File: config.mk
export PLATFORM = ihp-sg13g2
export DESIGN_NAME = hazard_scoreboard
export DESIGN_NICKNAME = d
export VERILOG_FILES = /design/src/rtl/hazard_scoreboard.sv
export SDC_FILE = /design/constraint.sdc
export NUM_CORES = 1
export LEC_CHECK = 0
export BUFFER_PORTS_ARGS = -buffer_cell sg13g2_buf_4
export CAP_MARGIN = 20
export CORE_UTILIZATION = 47
export CTS_CLUSTER_DIAMETER = 150
export DETAILED_ROUTE_END_ITERATION = 8
export PLACE_DENSITY = 0.66
export SLEW_MARGIN = 10
export SYNTH_ARGS = -nofsm -noshare
export SYNTH_HDL_FRONTEND = slang
export SYNTH_SLANG_ARGS = --single-unit
export TNS_END_PERCENT = 50
File: constraint.sdc
create_clock -name clk -period 2.21 [get_ports clk]
set_clock_uncertainty 0.2 [all_clocks]
set_input_delay 0.3315 -clock clk [delete_from_list [all_inputs] [get_ports clk]]
set_output_delay 0.3315 -clock clk [all_outputs]
set_load 0.1 [all_outputs]
File: src/rtl/hazard_scoreboard.sv
// hazard_scoreboard
//
// Decides when the instruction in ID must be held. It tracks the destination of
// the single multicycle execution unit (DIV/REM, FDIV, FSQRT) in integer and FP
// pending-bit vectors. It raises the ID stall for load-use, multicycle RAW/WAW
// and multicycle structural hazards. It sequences the multicycle unit with a
// latency counter and announces that unit's writeback.
//
// Ports
//   clk, rst                 clock, asynchronous active-low reset
//   ID_*                     instruction currently in ID (sources, uses, dests, kind)
//   EX_*                     instruction currently in EX (load flag, dests)
//   flush                    squash the ID instruction (blocks issue only)
//   stall, stall_cause       combinational hold request and its priority-encoded cause
//                            (00 none, 01 load-use, 10 multicycle RAW/WAW, 11 structural)
//   mc_busy, mc_done         multicycle unit busy / one-cycle writeback pulse
//   mc_rd_addr, mc_fp        destination of the in-flight or completing op
module hazard_scoreboard #(
    parameter int unsigned MC_LAT = 4
) (
    input  logic       clk,
    input  logic       rst,
    input  logic       ID_valid,
    input  logic [4:0] ID_rs1_addr,
    input  logic [4:0] ID_rs2_addr,
    input  logic [4:0] ID_frs1_addr,
    input  logic [4:0] ID_frs2_addr,
    input  logic       ID_use_rs1,
    input  logic       ID_use_rs2,
    input  logic       ID_use_frs1,
    input  logic       ID_use_frs2,
    input  logic       ID_regwrite,
    input  logic       ID_fp_regwrite,
    input  logic [4:0] ID_rd_addr,
    input  logic [4:0] ID_frd_addr,
    input  logic       ID_multicycle,
    input  logic       EX_mem_read,
    input  logic       EX_regwrite,
    input  logic       EX_fp_regwrite,
    input  logic [4:0] EX_rd_addr,
    input  logic [4:0] EX_frd_addr,
    input  logic       flush,
    output logic       stall,
    output logic [1:0] stall_cause,
    output logic       mc_busy,
    output logic       mc_done,
    output logic [4:0] mc_rd_addr,
    output logic       mc_fp
);

    typedef enum logic [1:0] {StIdle, StBusy, StDone} state_e;

    state_e      state_q, state_d;
    logic [3:0]  cnt_q, cnt_d;
    logic [31:0] pend_int_q, pend_int_d;
    logic [31:0] pend_fp_q, pend_fp_d;
    // Latched destination of the multicycle op; both files kept so clearing is exact.
    logic [4:0]  lat_rd_q, lat_rd_d;
    logic [4:0]  lat_frd_q, lat_frd_d;
    logic        lat_int_q, lat_int_d;
    logic        lat_fp_q, lat_fp_d;

    logic        chk;
    logic        issue;
    logic        issue_mc;
    logic        in_done;
    logic [31:0] cmp_int, cmp_fp;
    logic [31:0] eff_int, eff_fp;
    logic [31:0] set_int, set_fp;
    logic        lu_haz, mc_haz, st_haz;
    logic        lu_int, lu_fp;
    logic        raw_int, raw_fp, waw_int, waw_fp;

    localparam logic [3:0] CntLoad = 4'(MC_LAT - 1);

    assign chk      = ID_valid & ~flush;
    assign issue    = ID_valid & ~stall & ~flush;
    assign issue_mc = issue & ID_multicycle;
    assign in_done  = (state_q == StDone);

    // The completing register is masked out: WB forwarding supplies it this cycle.
    assign cmp_int = (in_done && lat_int_q) ? (32'd1 << lat_rd_q)  : 32'd0;
    assign cmp_fp  = (in_done && lat_fp_q)  ? (32'd1 << lat_frd_q) : 32'd0;
    assign eff_int = pend_int_q & ~cmp_int;
    assign eff_fp  = pend_fp_q & ~cmp_fp;

    assign set_int = (issue_mc && ID_regwrite && ID_rd_addr != 5'd0) ?
                     (32'd1 << ID_rd_addr) : 32'd0;
    assign set_fp  = (issue_mc && ID_fp_regwrite) ? (32'd1 << ID_frd_addr) : 32'd0;

    // Hazard detection
    assign lu_int = EX_mem_read & EX_regwrite & (EX_rd_addr != 5'd0) &
                    ((ID_use_rs1 & (ID_rs1_addr == EX_rd_addr)) |
                     (ID_use_rs2 & (ID_rs2_addr == EX_rd_addr)));
    assign lu_fp  = EX_mem_read & EX_fp_regwrite &
                    ((ID_use_frs1 & (ID_frs1_addr == EX_frd_addr)) |
                     (ID_use_frs2 & (ID_frs2_addr == EX_frd_addr)));

    assign raw_int = (ID_use_rs1 & (ID_rs1_addr != 5'd0) & eff_int[ID_rs1_addr]) |
                     (ID_use_rs2 & (ID_rs2_addr != 5'd0) & eff_int[ID_rs2_addr]);
    assign raw_fp  = (ID_use_frs1 & eff_fp[ID_frs1_addr]) |
                     (ID_use_frs2 & eff_fp[ID_frs2_addr]);
    assign waw_int = ID_regwrite & (ID_rd_addr != 5'd0) & eff_int[ID_rd_addr];
    assign waw_fp  = ID_fp_regwrite & eff_fp[ID_frd_addr];

    assign lu_haz = chk & (lu_int | lu_fp);
    assign mc_haz = chk & (raw_int | raw_fp | waw_int | waw_fp);
    assign st_haz = chk & ID_multicycle & (state_q == StBusy);

    always_comb begin
        stall       = lu_haz | mc_haz | st_haz;
        stall_cause = 2'b00;
        if (lu_haz) begin
            stall_cause = 2'b01;
        end else if (mc_haz) begin
            stall_cause = 2'b10;
        end else if (st_haz) begin
            stall_cause = 2'b11;
        end
    end

    // Next-state logic
    always_comb begin
        state_d    = state_q;
        cnt_d      = cnt_q;
        lat_rd_d   = lat_rd_q;
        lat_frd_d  = lat_frd_q;
        lat_int_d  = lat_int_q;
        lat_fp_d   = lat_fp_q;
        // Clear of the completing bit and set of a new issue; set wins on a collision.
        pend_int_d = (pend_int_q & ~cmp_int) | set_int;
        pend_fp_d  = (pend_fp_q & ~cmp_fp) | set_fp;

        unique case (state_q)
            StIdle: begin
                if (issue_mc) begin
                    state_d = StBusy;
                    cnt_d   = CntLoad;
                end
            end
            StBusy: begin
                if (cnt_q != 4'd0) begin
                    cnt_d = cnt_q - 4'd1;
                end else begin
                    state_d = StDone;
                end
            end
            StDone: begin
                if (issue_mc) begin
                    state_d = StBusy;
                    cnt_d   = CntLoad;
                end else begin
                    state_d = StIdle;
                end
            end
            default: begin
                state_d = StIdle;
                cnt_d   = 4'd0;
            end
        endcase

        if (issue_mc) begin
            lat_rd_d  = ID_rd_addr;
            lat_frd_d = ID_frd_addr;
            lat_int_d = ID_regwrite & (ID_rd_addr != 5'd0);
            lat_fp_d  = ID_fp_regwrite;
        end
    end

    always_ff @(posedge clk or negedge rst) begin
        if (!rst) begin
            state_q    <= StIdle;
            cnt_q      <= 4'd0;
            pend_int_q <= 32'd0;
            pend_fp_q  <= 32'd0;
            lat_rd_q   <= 5'd0;
            lat_frd_q  <= 5'd0;
            lat_int_q  <= 1'b0;
            lat_fp_q   <= 1'b0;
        end else begin
            state_q    <= state_d;
            cnt_q      <= cnt_d;
            pend_int_q <= pend_int_d;
            pend_fp_q  <= pend_fp_d;
            lat_rd_q   <= lat_rd_d;
            lat_frd_q  <= lat_frd_d;
            lat_int_q  <= lat_int_d;
            lat_fp_q   <= lat_fp_d;
        end
    end

    assign mc_busy    = (state_q == StBusy);
    assign mc_done    = in_done;
    assign mc_fp      = lat_fp_q;
    assign mc_rd_addr = lat_fp_q ? lat_frd_q : lat_rd_q;

endmodule

# Yosys cells after proc, flatten, opt, wreduce, memory -nomap -nowiden
# Index checks and enable logic that the tools add are counted.
[classes]
add_sub_neg = 1
magnitude_cmp = 6
n_eq_ne = 10
shift = 4
mux = 27
bitwise = 44
n_reduce_logical = 14
[op_table]
columns = ["operator", "n"]
rows = [
  ["$mux 32", 4],
  ["$shl 1x5->32 const A", 4],
  ["$and 32x32->32", 2],
  ["$not 32->32", 2],
  ["$or 32x32->32", 2],
  ["$lt 5x6->1 const B", 6],
  ["$bmux 1 s5", 6],
  ["$and 1x1->1", 26],
  ["$eq 5x5->1", 4],
  ["$reduce_bool 5->1", 4],
  ["$mux 2", 5],
  ["$or 1x1->1", 10],
  ["$mux 4", 2],
  ["$pmux 4 s2", 1],
  ["$mux 1", 7],
  ["$pmux 2 s3", 1],
  ["$logic_and 1x1->1", 5],
  ["$mux 5", 1],
  ["$ne 2x1->1 const B", 2],
  ["$ne 2x2->1 const B", 2],
  ["$reduce_and 2->1", 2],
  ["$reduce_bool 4->1", 1],
  ["$sub 4x1->4 const B", 1],
  ["$eq 2x1->1 const B", 1],
  ["4 further kinds", 5],
]
[totals]
register_bits = 82
out_inout_bits = 11
wordCells = 114

# Logic depth before layout (Yosys ltp)
# Gate-level depths: netlist of the first run.
[depth]
word_depth = 23
mapped_depth = 15

# Least setup slack after synthesis of the first run
# Ideal clock, no wire load.
[synth_timing]
path_kind = "register to output"
start = "register lat_fp_q (netlist: mc_fp)"
end = "output port stall"
t_arrival_ns = 2.282
setup_slack_ns = -0.604
path_stages_with_launch = 13
path_buffers = 3
cell_sequence = "dfrbpq_1 -> buf_4 -> and2_1 -> buf_2 -> buf_2 -> nand4_1 -> nand3_1 -> and4_1 -> a221oi_1 -> a221oi_1 -> and4_1 -> and3_1 -> a21oi_1"
[synth_via]
elab_chain_len = 14
[synth_rtl]
columns = ["element", "line_no", "rtl"]
rows = [
  ["start: declaration", "61", "logic lat_fp_q, lat_fp_d;"],
  ["start signal: assignment", "188", "lat_fp_q <= lat_fp_d;"],
  ["$logic_and 1x1->1 (*)", "83", "assign cmp_fp = (in_done && lat_fp_q) ? (32'd1 << lat_frd_q) : 32'd0;"],
  ["$mux 32 (*)", "83", ""],
  ["$not 32->32 (*)", "85", "assign eff_fp = pend_fp_q & ~cmp_fp;"],
  ["$and 32x32->32 (*)", "85", ""],
  ["$bmux 1 s5, on equally long branches", "101, 102", ""],
  ["$mux 1, on equally long branches", "101, 102", ""],
  ["$and 1x1->1, on equally long branches", "101, 102", ""],
  ["$or 1x1->1", "101", "assign raw_fp = (ID_use_frs1 & eff_fp[ID_frs1_addr]) |"],
  ["$or 1x1->1 (2 in series)", "107", "assign mc_haz = chk & (raw_int | raw_fp | waw_int | waw_fp);"],
  ["$or 1x1->1 (*)", "107", ""],
  ["$and 1x1->1 (*)", "107", ""],
  ["$or 1x1->1 (*) (2 in series)", "111", "stall = lu_haz | mc_haz | st_haz;"],
  ["end: declaration", "43", "output logic stall,"],
]
# Every way passes the cells marked *; elsewhere a longest branch is shown, timed or not. The select of a mux whose other input is x is not followed.

# Worst setup path after layout of the first run
[layout_timing]
start = "register state_q[0]"
end = "output port stall_cause[0]"
[layout_via]
elab_chain_len = 15
[layout_rtl]
columns = ["element", "line_no", "rtl"]
rows = [
  ["start: declaration", "53", "state_e state_q, state_d;"],
  ["start signal: assignment", "172", "state_q <= StIdle;"],
  ["start signal: assignment", "181", "state_q <= state_d;"],
  ["$eq 2x2->1", "79", "assign in_done = (state_q == StDone);"],
  ["$logic_and 1x1->1, on equally long branches", "82, 83", ""],
  ["$mux 32, on equally long branches", "82, 83", ""],
  ["$not 32->32, on equally long branches", "84, 85", ""],
  ["$and 32x32->32, on equally long branches", "84, 85", ""],
  ["$bmux 1 s5, on equally long branches", "n/a", ""],
  ["$mux 1, on equally long branches", "n/a", ""],
  ["$and 1x1->1, on equally long branches", "n/a", ""],
  ["$or 1x1->1, on equally long branches", "99, 101", ""],
  ["$or 1x1->1 (3 in series)", "107", ""],
  ["$and 1x1->1", "107", ""],
  ["$mux 2 (*)", "115", "end else if (mc_haz) begin"],
  ["$mux 2 (*)", "113", "if (lu_haz) begin"],
  ["end: declaration", "44", "output logic [1:0] stall_cause,"],
]
# Marked as above.

==> impl_results.md, run 1 <==
- Status: finished, violations left
- Violated checks: max-fanout violations, negative setup slack
- DRT antenna net count: 0
- Area of the core: 0.0258 mm2
- Yosys Warn Count: 1
- MaxCap Viol Count: 0
- # nets final: 1437
- First-pass DRT Iterations: 5
- Hold WC Path Type: in -> reg
- Crit-path most repeated cell: buf_1
- Slew Viols, Final: 0
- Root buffer cell: buf_8
- Hold Vio Cnt, Final: 0
- Worst-path fanout max: 8
- ANT cells: 0
- # H-tree levels: 4
- Pre-CTS setup slack: -0.403 ns
- Leakage: 0.629 uW
- Slew Limit Headroom: 79.7%
- Final Setup Violations: 83
- Clk slew on worst S/H paths: 0.03 ns
- Count of clock tree sinks: 82
- Rows: 42
- Die area: 0.0393 mm2
- Combinational Power Share: 23.5%
- Clock Power Share: 34.7%
- WP depth: 15
- XOR/XNOR Fraction of Synth Area: 2.66%
- Avg Cell Area, Syn: 13.4 um2
- Post-synthesis mux area share: 7.73%
- I/O Buffers: 64
- Top FF cell, synth: dfrbpq_1
- Cell internal pwr: 3530 uW
- Net switching power of the design: 1230 uW
- Maximum vdd ir drop: 8940 uV
- DRC: 0
- CTS tree: built
- Crit path time final: 2.86 ns
- Register area share after synthesis: 32.1%
- Pwr per Cell Area: 268 mW/mm2
- GPL Wtd Cong: 0.579
- Overall Global Routing Usage: 13.3%
- Hold Buf Count CTS: 0
- Die H: 198 um
- Unrepaired setup endpoints after global routing: true
- Syn Nets: 987
- Tapcells: 0
- Part of the power in registers: 41.8%
- Largest net degree at the start of global routing: 17
- Least-Margin Pin Slew: 0.508 ns
- Initial antenna violation count: 0
- Fraction of layout cells with a size suffix above 1: 15.0%
- Crit path DAT: 2.33 ns
- CTS Buf Count: 17
- Final WS setup: -0.652 ns
- Setup crit end kind: primary output
- Width of the chip: 198 um
- Top cell family by delay on the critical path: simple AND/OR/NAND/NOR gates
- Longest Clk Path Bufs: 2
- Post-DP HPWL: 30.9 mm
- Area growth syn-to-layout: 42.0%
- Worst R2R Path Depth: 20
- Via Count: 8892
- Fin crit share: 129%
- GR Overflow Total: 0
- Post-synthesis compound-gate area fraction: 16.0%
- Initial core utilization: 48.5%
- Initial DRC count: 830
- Crit path launch type: flop
- Vias in the first global route: 8721
- Setup Crit Path Kind: reg -> out
- WL/cell: 27.9 um
- Max-fanout violation count: 1
- Gate Count Post-Synth: 933
- Required time worst endpoint: 1.68 ns
- Hold slack: 0.0391 ns
- Yosys reg bits: 82
- Cell Chain, Critical Path: nand2b_1 > buf_8 > inv_8 > buf_1 > nand3_1 > buf_1 > o21ai_1 > buf_2 > mux4_1 > a221oi_1 > or4_1 > a22oi_1 > and3_2 > a21o_2 > buf_16
- Fillers: 1320
- Buf/Inv on CP: 6
- Clock Latency Late Sink: 0.30 ns
- Sw frac: 25.8%
- Io pins: 65
- Max incr delay on CP: 0.20 ns
- Highest clock rate: 0.349 GHz
- WL final: 39.0 mm
- First-pass GRT wire length: 59.4 mm
- Drt via density: 6.37
- Total power: 4760 uW
- Post-synthesis cell area: 0.0125 mm2
- Worst hold path stage count: 2
- Netlist cell types: 33
- Area share of and/or/nand/nor cells after synthesis: 34.0%
- Highest-delay cell along the critical path: mux4_1
- Main combinational cell family by area after synthesis: simple AND/OR/NAND/NOR gates
[sequential cells by signal, summed over array words and instances, names as in the netlist]
register	cells
cnt_q	4
lat_frd_q	5
lat_int_q	1
lat_rd_q	5
mc_fp	1
pend_fp_q	32
pend_int_q	32
state_q	2
[through the flow]
step	area (um2)	cells	utilization, %	TNS, ns
2_1_floorplan	12600	933	-	-0.606
3_3_place_gp	16000	1299	61.9	-21.65
3_5_place_dp	16000	1299	61.9	-25.29
4_1_cts	17700	1396	68.6	-20.52
5_1_grt	17800	1396	68.9	-46.72
6_report	17800	1396	68.9	-36.34
[worst reg2reg max path, stage delays in order (launching register included)]
cell      delay, ns
dfrbpq_2       0.18
nand2b_1       0.11
buf_8          0.10
inv_8          0.04
buf_1          0.07
nand3_1        0.10
buf_1          0.11
o21ai_1        0.12
buf_2          0.14
mux4_1         0.20
a221oi_1       0.09
or4_1          0.20
a22oi_1        0.12
buf_1          0.10
buf_1          0.07
nand4_1        0.12
buf_2          0.12
buf_8          0.11
buf_8          0.09
buf_16         0.07
o21ai_1        0.12
[cell usage in the layout (no fill, tap or decap), types with 5 or more instances in the layout]
cell,netlist,routed
nand4_1,47,47
and3_1,12,10
a21o_1,6,5
a22oi_1,29,29
buf_8,3,21
xor2_1,18,18
nor2b_2,4,6
buf_4,13,76
mux4_1,14,14
o21ai_1,116,116
dfrbpq_2,0,5
nand3b_1,8,8
nor3_1,22,20
nand2_1,140,139
or2_1,9,9
nand2b_1,32,32
dfrbpq_1,82,77
buf_16,0,27
nor2b_1,28,26
nand3_1,49,49
inv_1,34,48
nor4_1,15,13
a221oi_1,18,18
xnor2_1,5,5
buf_2,17,60
buf_1,45,343
nor2_1,44,44
and4_1,6,6
or4_1,9,9
a21oi_1,33,31
and2_1,47,45
mux2_1,24,24
[cell usage after synthesis (2+ instances only)]
library cell	number	share of area, %
nand3b_1	8	0.81
nand2_1	140	8.1
o21ai_1	116	8.4
buf_8	3	0.56
nand4_1	47	4.1
and3_1	12	1.2
inv_1	34	1.5
nor3_1	22	1.6
nand3_1	49	3.5
or4_1	9	1.0
xor2_1	18	2.1
xnor2_1	5	0.58
and2_1	47	3.4
buf_1	45	2.6
a221oi_1	18	2.1
nor2b_2	4	0.41
nor2_1	44	2.5
dfrbpq_1	82	32
nor2_2	2	0.17
a22oi_1	29	2.5
mux2_1	24	3.5
nor4_1	15	1.3
buf_2	17	1.2
nand2b_1	32	2.3
a21oi_1	33	2.4
buf_4	13	1.5
a21o_1	6	0.61
or2_1	9	0.65
and4_1	6	0.70
nor2b_1	28	2.0
mux4_1	14	4.3
[power by group through the flow]
stage	Clock (uW)	Combinational (uW)	Sequential [uW]
after floorplan	0	631	1990
after global placement	0	1040	2000
after detailed placement	0	1050	2000
after CTS	1660	1080	1990
after global routing	1720	1200	2000
final	1650	1120	1990
[worst paths after layout]
check / startpoint / endpoint / slack (ns)
min in group asynchronous: rst / pend_int_q[10] / 0.06
max in group asynchronous: rst / pend_fp_q[20] / 1.17
setup / recovery: state_q[0] / stall_cause[0] / -0.65
hold reg to reg: pend_int_q[8] / pend_int_q[8] / 0.09
hold / removal: ID_frd_addr[3] / lat_frd_q[3] / 0.04
setup reg to reg: state_q[0] / pend_int_q[30] / -0.52
[area by class of cell]
type	instances	area, um2	share of cell area (%)
clock buffers	18	757	4.25
inverters	35	203	1.14
clock inverters	14	76.2	0.428
repair buffers	509	5100	28.7
multi-input cells	738	7640	42.9
flip-flops and latches	82	4030	22.6
[per-layer routing]
metal | up-vias | global-route usage, % | wire, um
Metal4 | 22 | 0.857 | 2850
Metal2 | 4083 | 29.7 | 16900
Metal5 | - | 0.224 | 348
Metal1 | 4298 | - | -
Metal3 | 489 | 23.1 | 18900
[cells by family (layout without fill, tap and decap cells)]
family / after synthesis / count (layout)
AO/OA/AOI/OAI: 202 / 202
buffers and inverters: 113 / 576
AND/OR/NAND/NOR: 475 / 475
XOR/XNOR: 23 / 23
flip-flops: 82 / 82
multiplexers: 38 / 38
[what timing repair did]
item / in CTS / in global routing
setup buffers: 76 / 9
endpoints found under the setup margin: 83 / 83
endpoints found under the hold margin: 0 / 0
pin swaps: 67 / 12
resized for setup: 47 / 20
Power figures use the tool's default switching activity.
==> run 2, diff against run 1 <==
--- a/config.mk
+++ b/config.mk
@@ -11,6 +11,7 @@
 export CTS_CLUSTER_DIAMETER = 150
 export DETAILED_ROUTE_END_ITERATION = 8
 export PLACE_DENSITY = 0.66
+export SETUP_SLACK_MARGIN = 0.02
 export SLEW_MARGIN = 10
 export SYNTH_ARGS = -nofsm -noshare
 export SYNTH_HDL_FRONTEND = slang
==> impl_results.md, run 2 (synthesis gave the netlist of run 1 again) <==
- Status: finished, violations left (unchanged)
- Violated checks: max-fanout violations, negative setup slack (unchanged)
- Slew Viols, Final: 0 (unchanged)
- Hold WC Path Type: in -> reg (unchanged)
- Drt via density: 6.36 (was 6.37)
- Setup Crit Path Kind: reg -> out (unchanged)
- Worst setup path startpoint: state_q[0] (unchanged)
- Width of the chip: 198 um (unchanged)
- Final Setup Violations: 83 (unchanged)
- # nets final: 1366 (was 1437)
- Rows: 42 (unchanged)
- Largest net degree at the start of global routing: 17 (unchanged)
- WL/cell: 27.8 um (was 27.9 um)
- Post-place instance area: 0.0157 mm2 (was 0.0160 mm2)
- Clk slew on worst S/H paths: 0.03 ns (about the same)
- Crit path launch type: flop (unchanged)
- WL final: 36.8 mm (was 39.0 mm)
- Unrepaired setup endpoints after global routing: true (unchanged)
- Pwr per Cell Area: 270 mW/mm2 (was 268 mW/mm2)
- Worst R2R Path Depth: 22 (was 20)
- Largest regs: pend_fp_q x32, pend_int_q x32 (unchanged)
- Crit path time final: 2.85 ns (was 2.86 ns)
- R2r endpoint: pend_int_q[23] (was pend_int_q[30])
- Initial antenna violation count: 0 (unchanged)
- Die H: 198 um (unchanged)
- Commonest non-fill, non-tap cells in the layout: 283 x buf_1, 139 x nand2_1, 116 x o21ai_1 (was 343 x buf_1, 139 x nand2_1, 116 x o21ai_1)
- Longest Clk Path Bufs: 2 (unchanged)
- Commonest non-fill, non-tap cell in the layout: buf_1 (unchanged)
- First-pass DRT Iterations: 7 (was 5)
- Setup crit end kind: primary output (unchanged)
- Via Count: 8426 (was 8892)
- ANT cells: 0 (unchanged)
- Max-fanout violation count: 1 (unchanged)
- DRC: 0 (unchanged)
- Crit path DAT: 2.32 ns (was 2.33 ns)
- Initial DRC count: 591 (was 830)
- Post-DP HPWL: 29.7 mm (was 30.9 mm)
- DRT antenna net count: 0 (unchanged)
- First-pass GRT wire length: 55.8 mm (was 59.4 mm)
- Area of the core: 0.0258 mm2 (unchanged)
- # H-tree levels: 4 (unchanged)
- Slew Limit Headroom: 81.6% (was 79.7%)
- Reg-to-reg setup timing slack: -0.34 ns (was -0.52 ns)
- Initial core utilization: 48.5% (unchanged)
- Io pins: 65 (unchanged)
- CTS tree: built (unchanged)
- Fillers: 1327 (was 1320)
- CTS Buf Count: 17 (unchanged)
- MaxCap Viol Count: 0 (unchanged)
- Maximum vdd ir drop: 17600 uV (was 8940 uV)
- Root buffer cell: buf_8 (unchanged)
- Required time worst endpoint: 1.68 ns (about the same)
- I/O Buffers: 64 (unchanged)
- Final WS setup: -0.642 ns (was -0.652 ns)
- Highest clock rate: 0.351 GHz (was 0.349 GHz)
- Count of clock tree sinks: 82 (unchanged)
- Overall Global Routing Usage: 12.4% (was 13.3%)
- Fin crit share: 129% (about the same)
- Worst-path fanout max: 5 (was 8)
- Hold endpoint: mc_fp (was lat_frd_q[3])
- Least-Margin Pin Slew: 0.462 ns (was 0.508 ns)
- Hold_sp: ID_fp_regwrite (was ID_frd_addr[3])
- Leakage: 0.657 uW (was 0.629 uW)
- GPL Wtd Cong: 0.553 (was 0.579)
- Clock Latency Late Sink: 0.30 ns (about the same)
- Hold Buf Count CTS: 0 (unchanged)
- Fraction of layout cells with a size suffix above 1: 14.5% (was 15.0%)
- Vias in the first global route: 8460 (was 8721)
- R2r startpoint: state_q[0] (unchanged)
- Total power: 4700 uW (was 4760 uW)
- Tapcells: 0 (unchanged)
- Die area: 0.0393 mm2 (unchanged)
- GR Overflow Total: 0 (unchanged)
- Post-Route Utilization: 67.3% (was 68.9%)
- Design area: 0.0174 mm2 (was 0.0178 mm2)
- Worst hold path stage count: 2 (unchanged)
- Hold Vio Cnt, Final: 0 (unchanged)
- Area growth syn-to-layout: 38.8% (was 42.0%)
==> run 2: worst max-delay path by stage <==
stage / to / slack [ns] / cells after the start
after detailed placement: pend_fp_q[19] / -0.68 / 19
after CTS: stall / -0.59 / 19
final: stall / -0.64 / 14
after global placement: stall / -0.30 / 13
after global routing: stall / -0.78 / 19
after floorplan: stall / -0.20 / 10
==> run 2: routing by layer <==
layer | vias to the layer above | GRT usage, % | routed length, um | share of wire, %
Metal5 | - | 0 | 130 | 0.35
Metal4 | 17 | 0.316 | 1930 | 5.2
Metal3 | 369 | 22.9 | 18500 | 50
Metal2 | 3870 | 26.8 | 16200 | 44
Metal1 | 4170 | - | - | -
==> run 2: report_power, final <==
part / switching, uW / total, uW / internal (uW)
Combinational: 622 / 1090 / 467
Clock: 520 / 1630 / 1110
Sequential: 45.2 / 1980 / 1940
Total: 1190 / 4700 / 3510
==> run 2: final cells by class <==
type / count / area (um2) / area share [%]
clock buffer: 18 / 757 / 4.35
multi-input combinational: 738 / 7630 / 43.9
inverter: 35 / 203 / 1.17
timing repair buffer: 438 / 4700 / 27.0
sequential: 82 / 4020 / 23.1
clock inverter: 14 / 76.2 / 0.438
==> run 2: per-stage QoR <==
step	setup WS (ns)	hold WS, ns	instances	setup TNS, ns
floorplan	-0.204	0.0615	933	-0.603
global placement	-0.301	0.0761	1264	-15.22
detailed placement	-0.676	0.0777	1267	-50.92
CTS	-0.590	0.0151	1312	-20.32
global route	-0.777	0.00893	1325	-36.81
finish	-0.642	0.0351	1325	-23.56
==> run 2: timing repair <==
action                                  in CTS  in global routing
setup buffers                               14                 16
pin swaps                                   19                 64
endpoints found under the setup margin      83                 83
gates cloned                                 0                  0
gates resized for setup                     34                 26
==> run 2: critical path, cell delays in order (launching register included) <==
cell and delay (ns):
dfrbpq_1 0.17, nand2b_2 0.11, buf_8 0.09, buf_4 0.08, buf_1 0.11, nor4_1 0.17
a221oi_1 0.13, nor4_1 0.20, a221oi_1 0.16, a221oi_1 0.16, and4_1 0.21, and3_2 0.17
buf_2 0.08, a21oi_2 0.06, buf_8 0.11
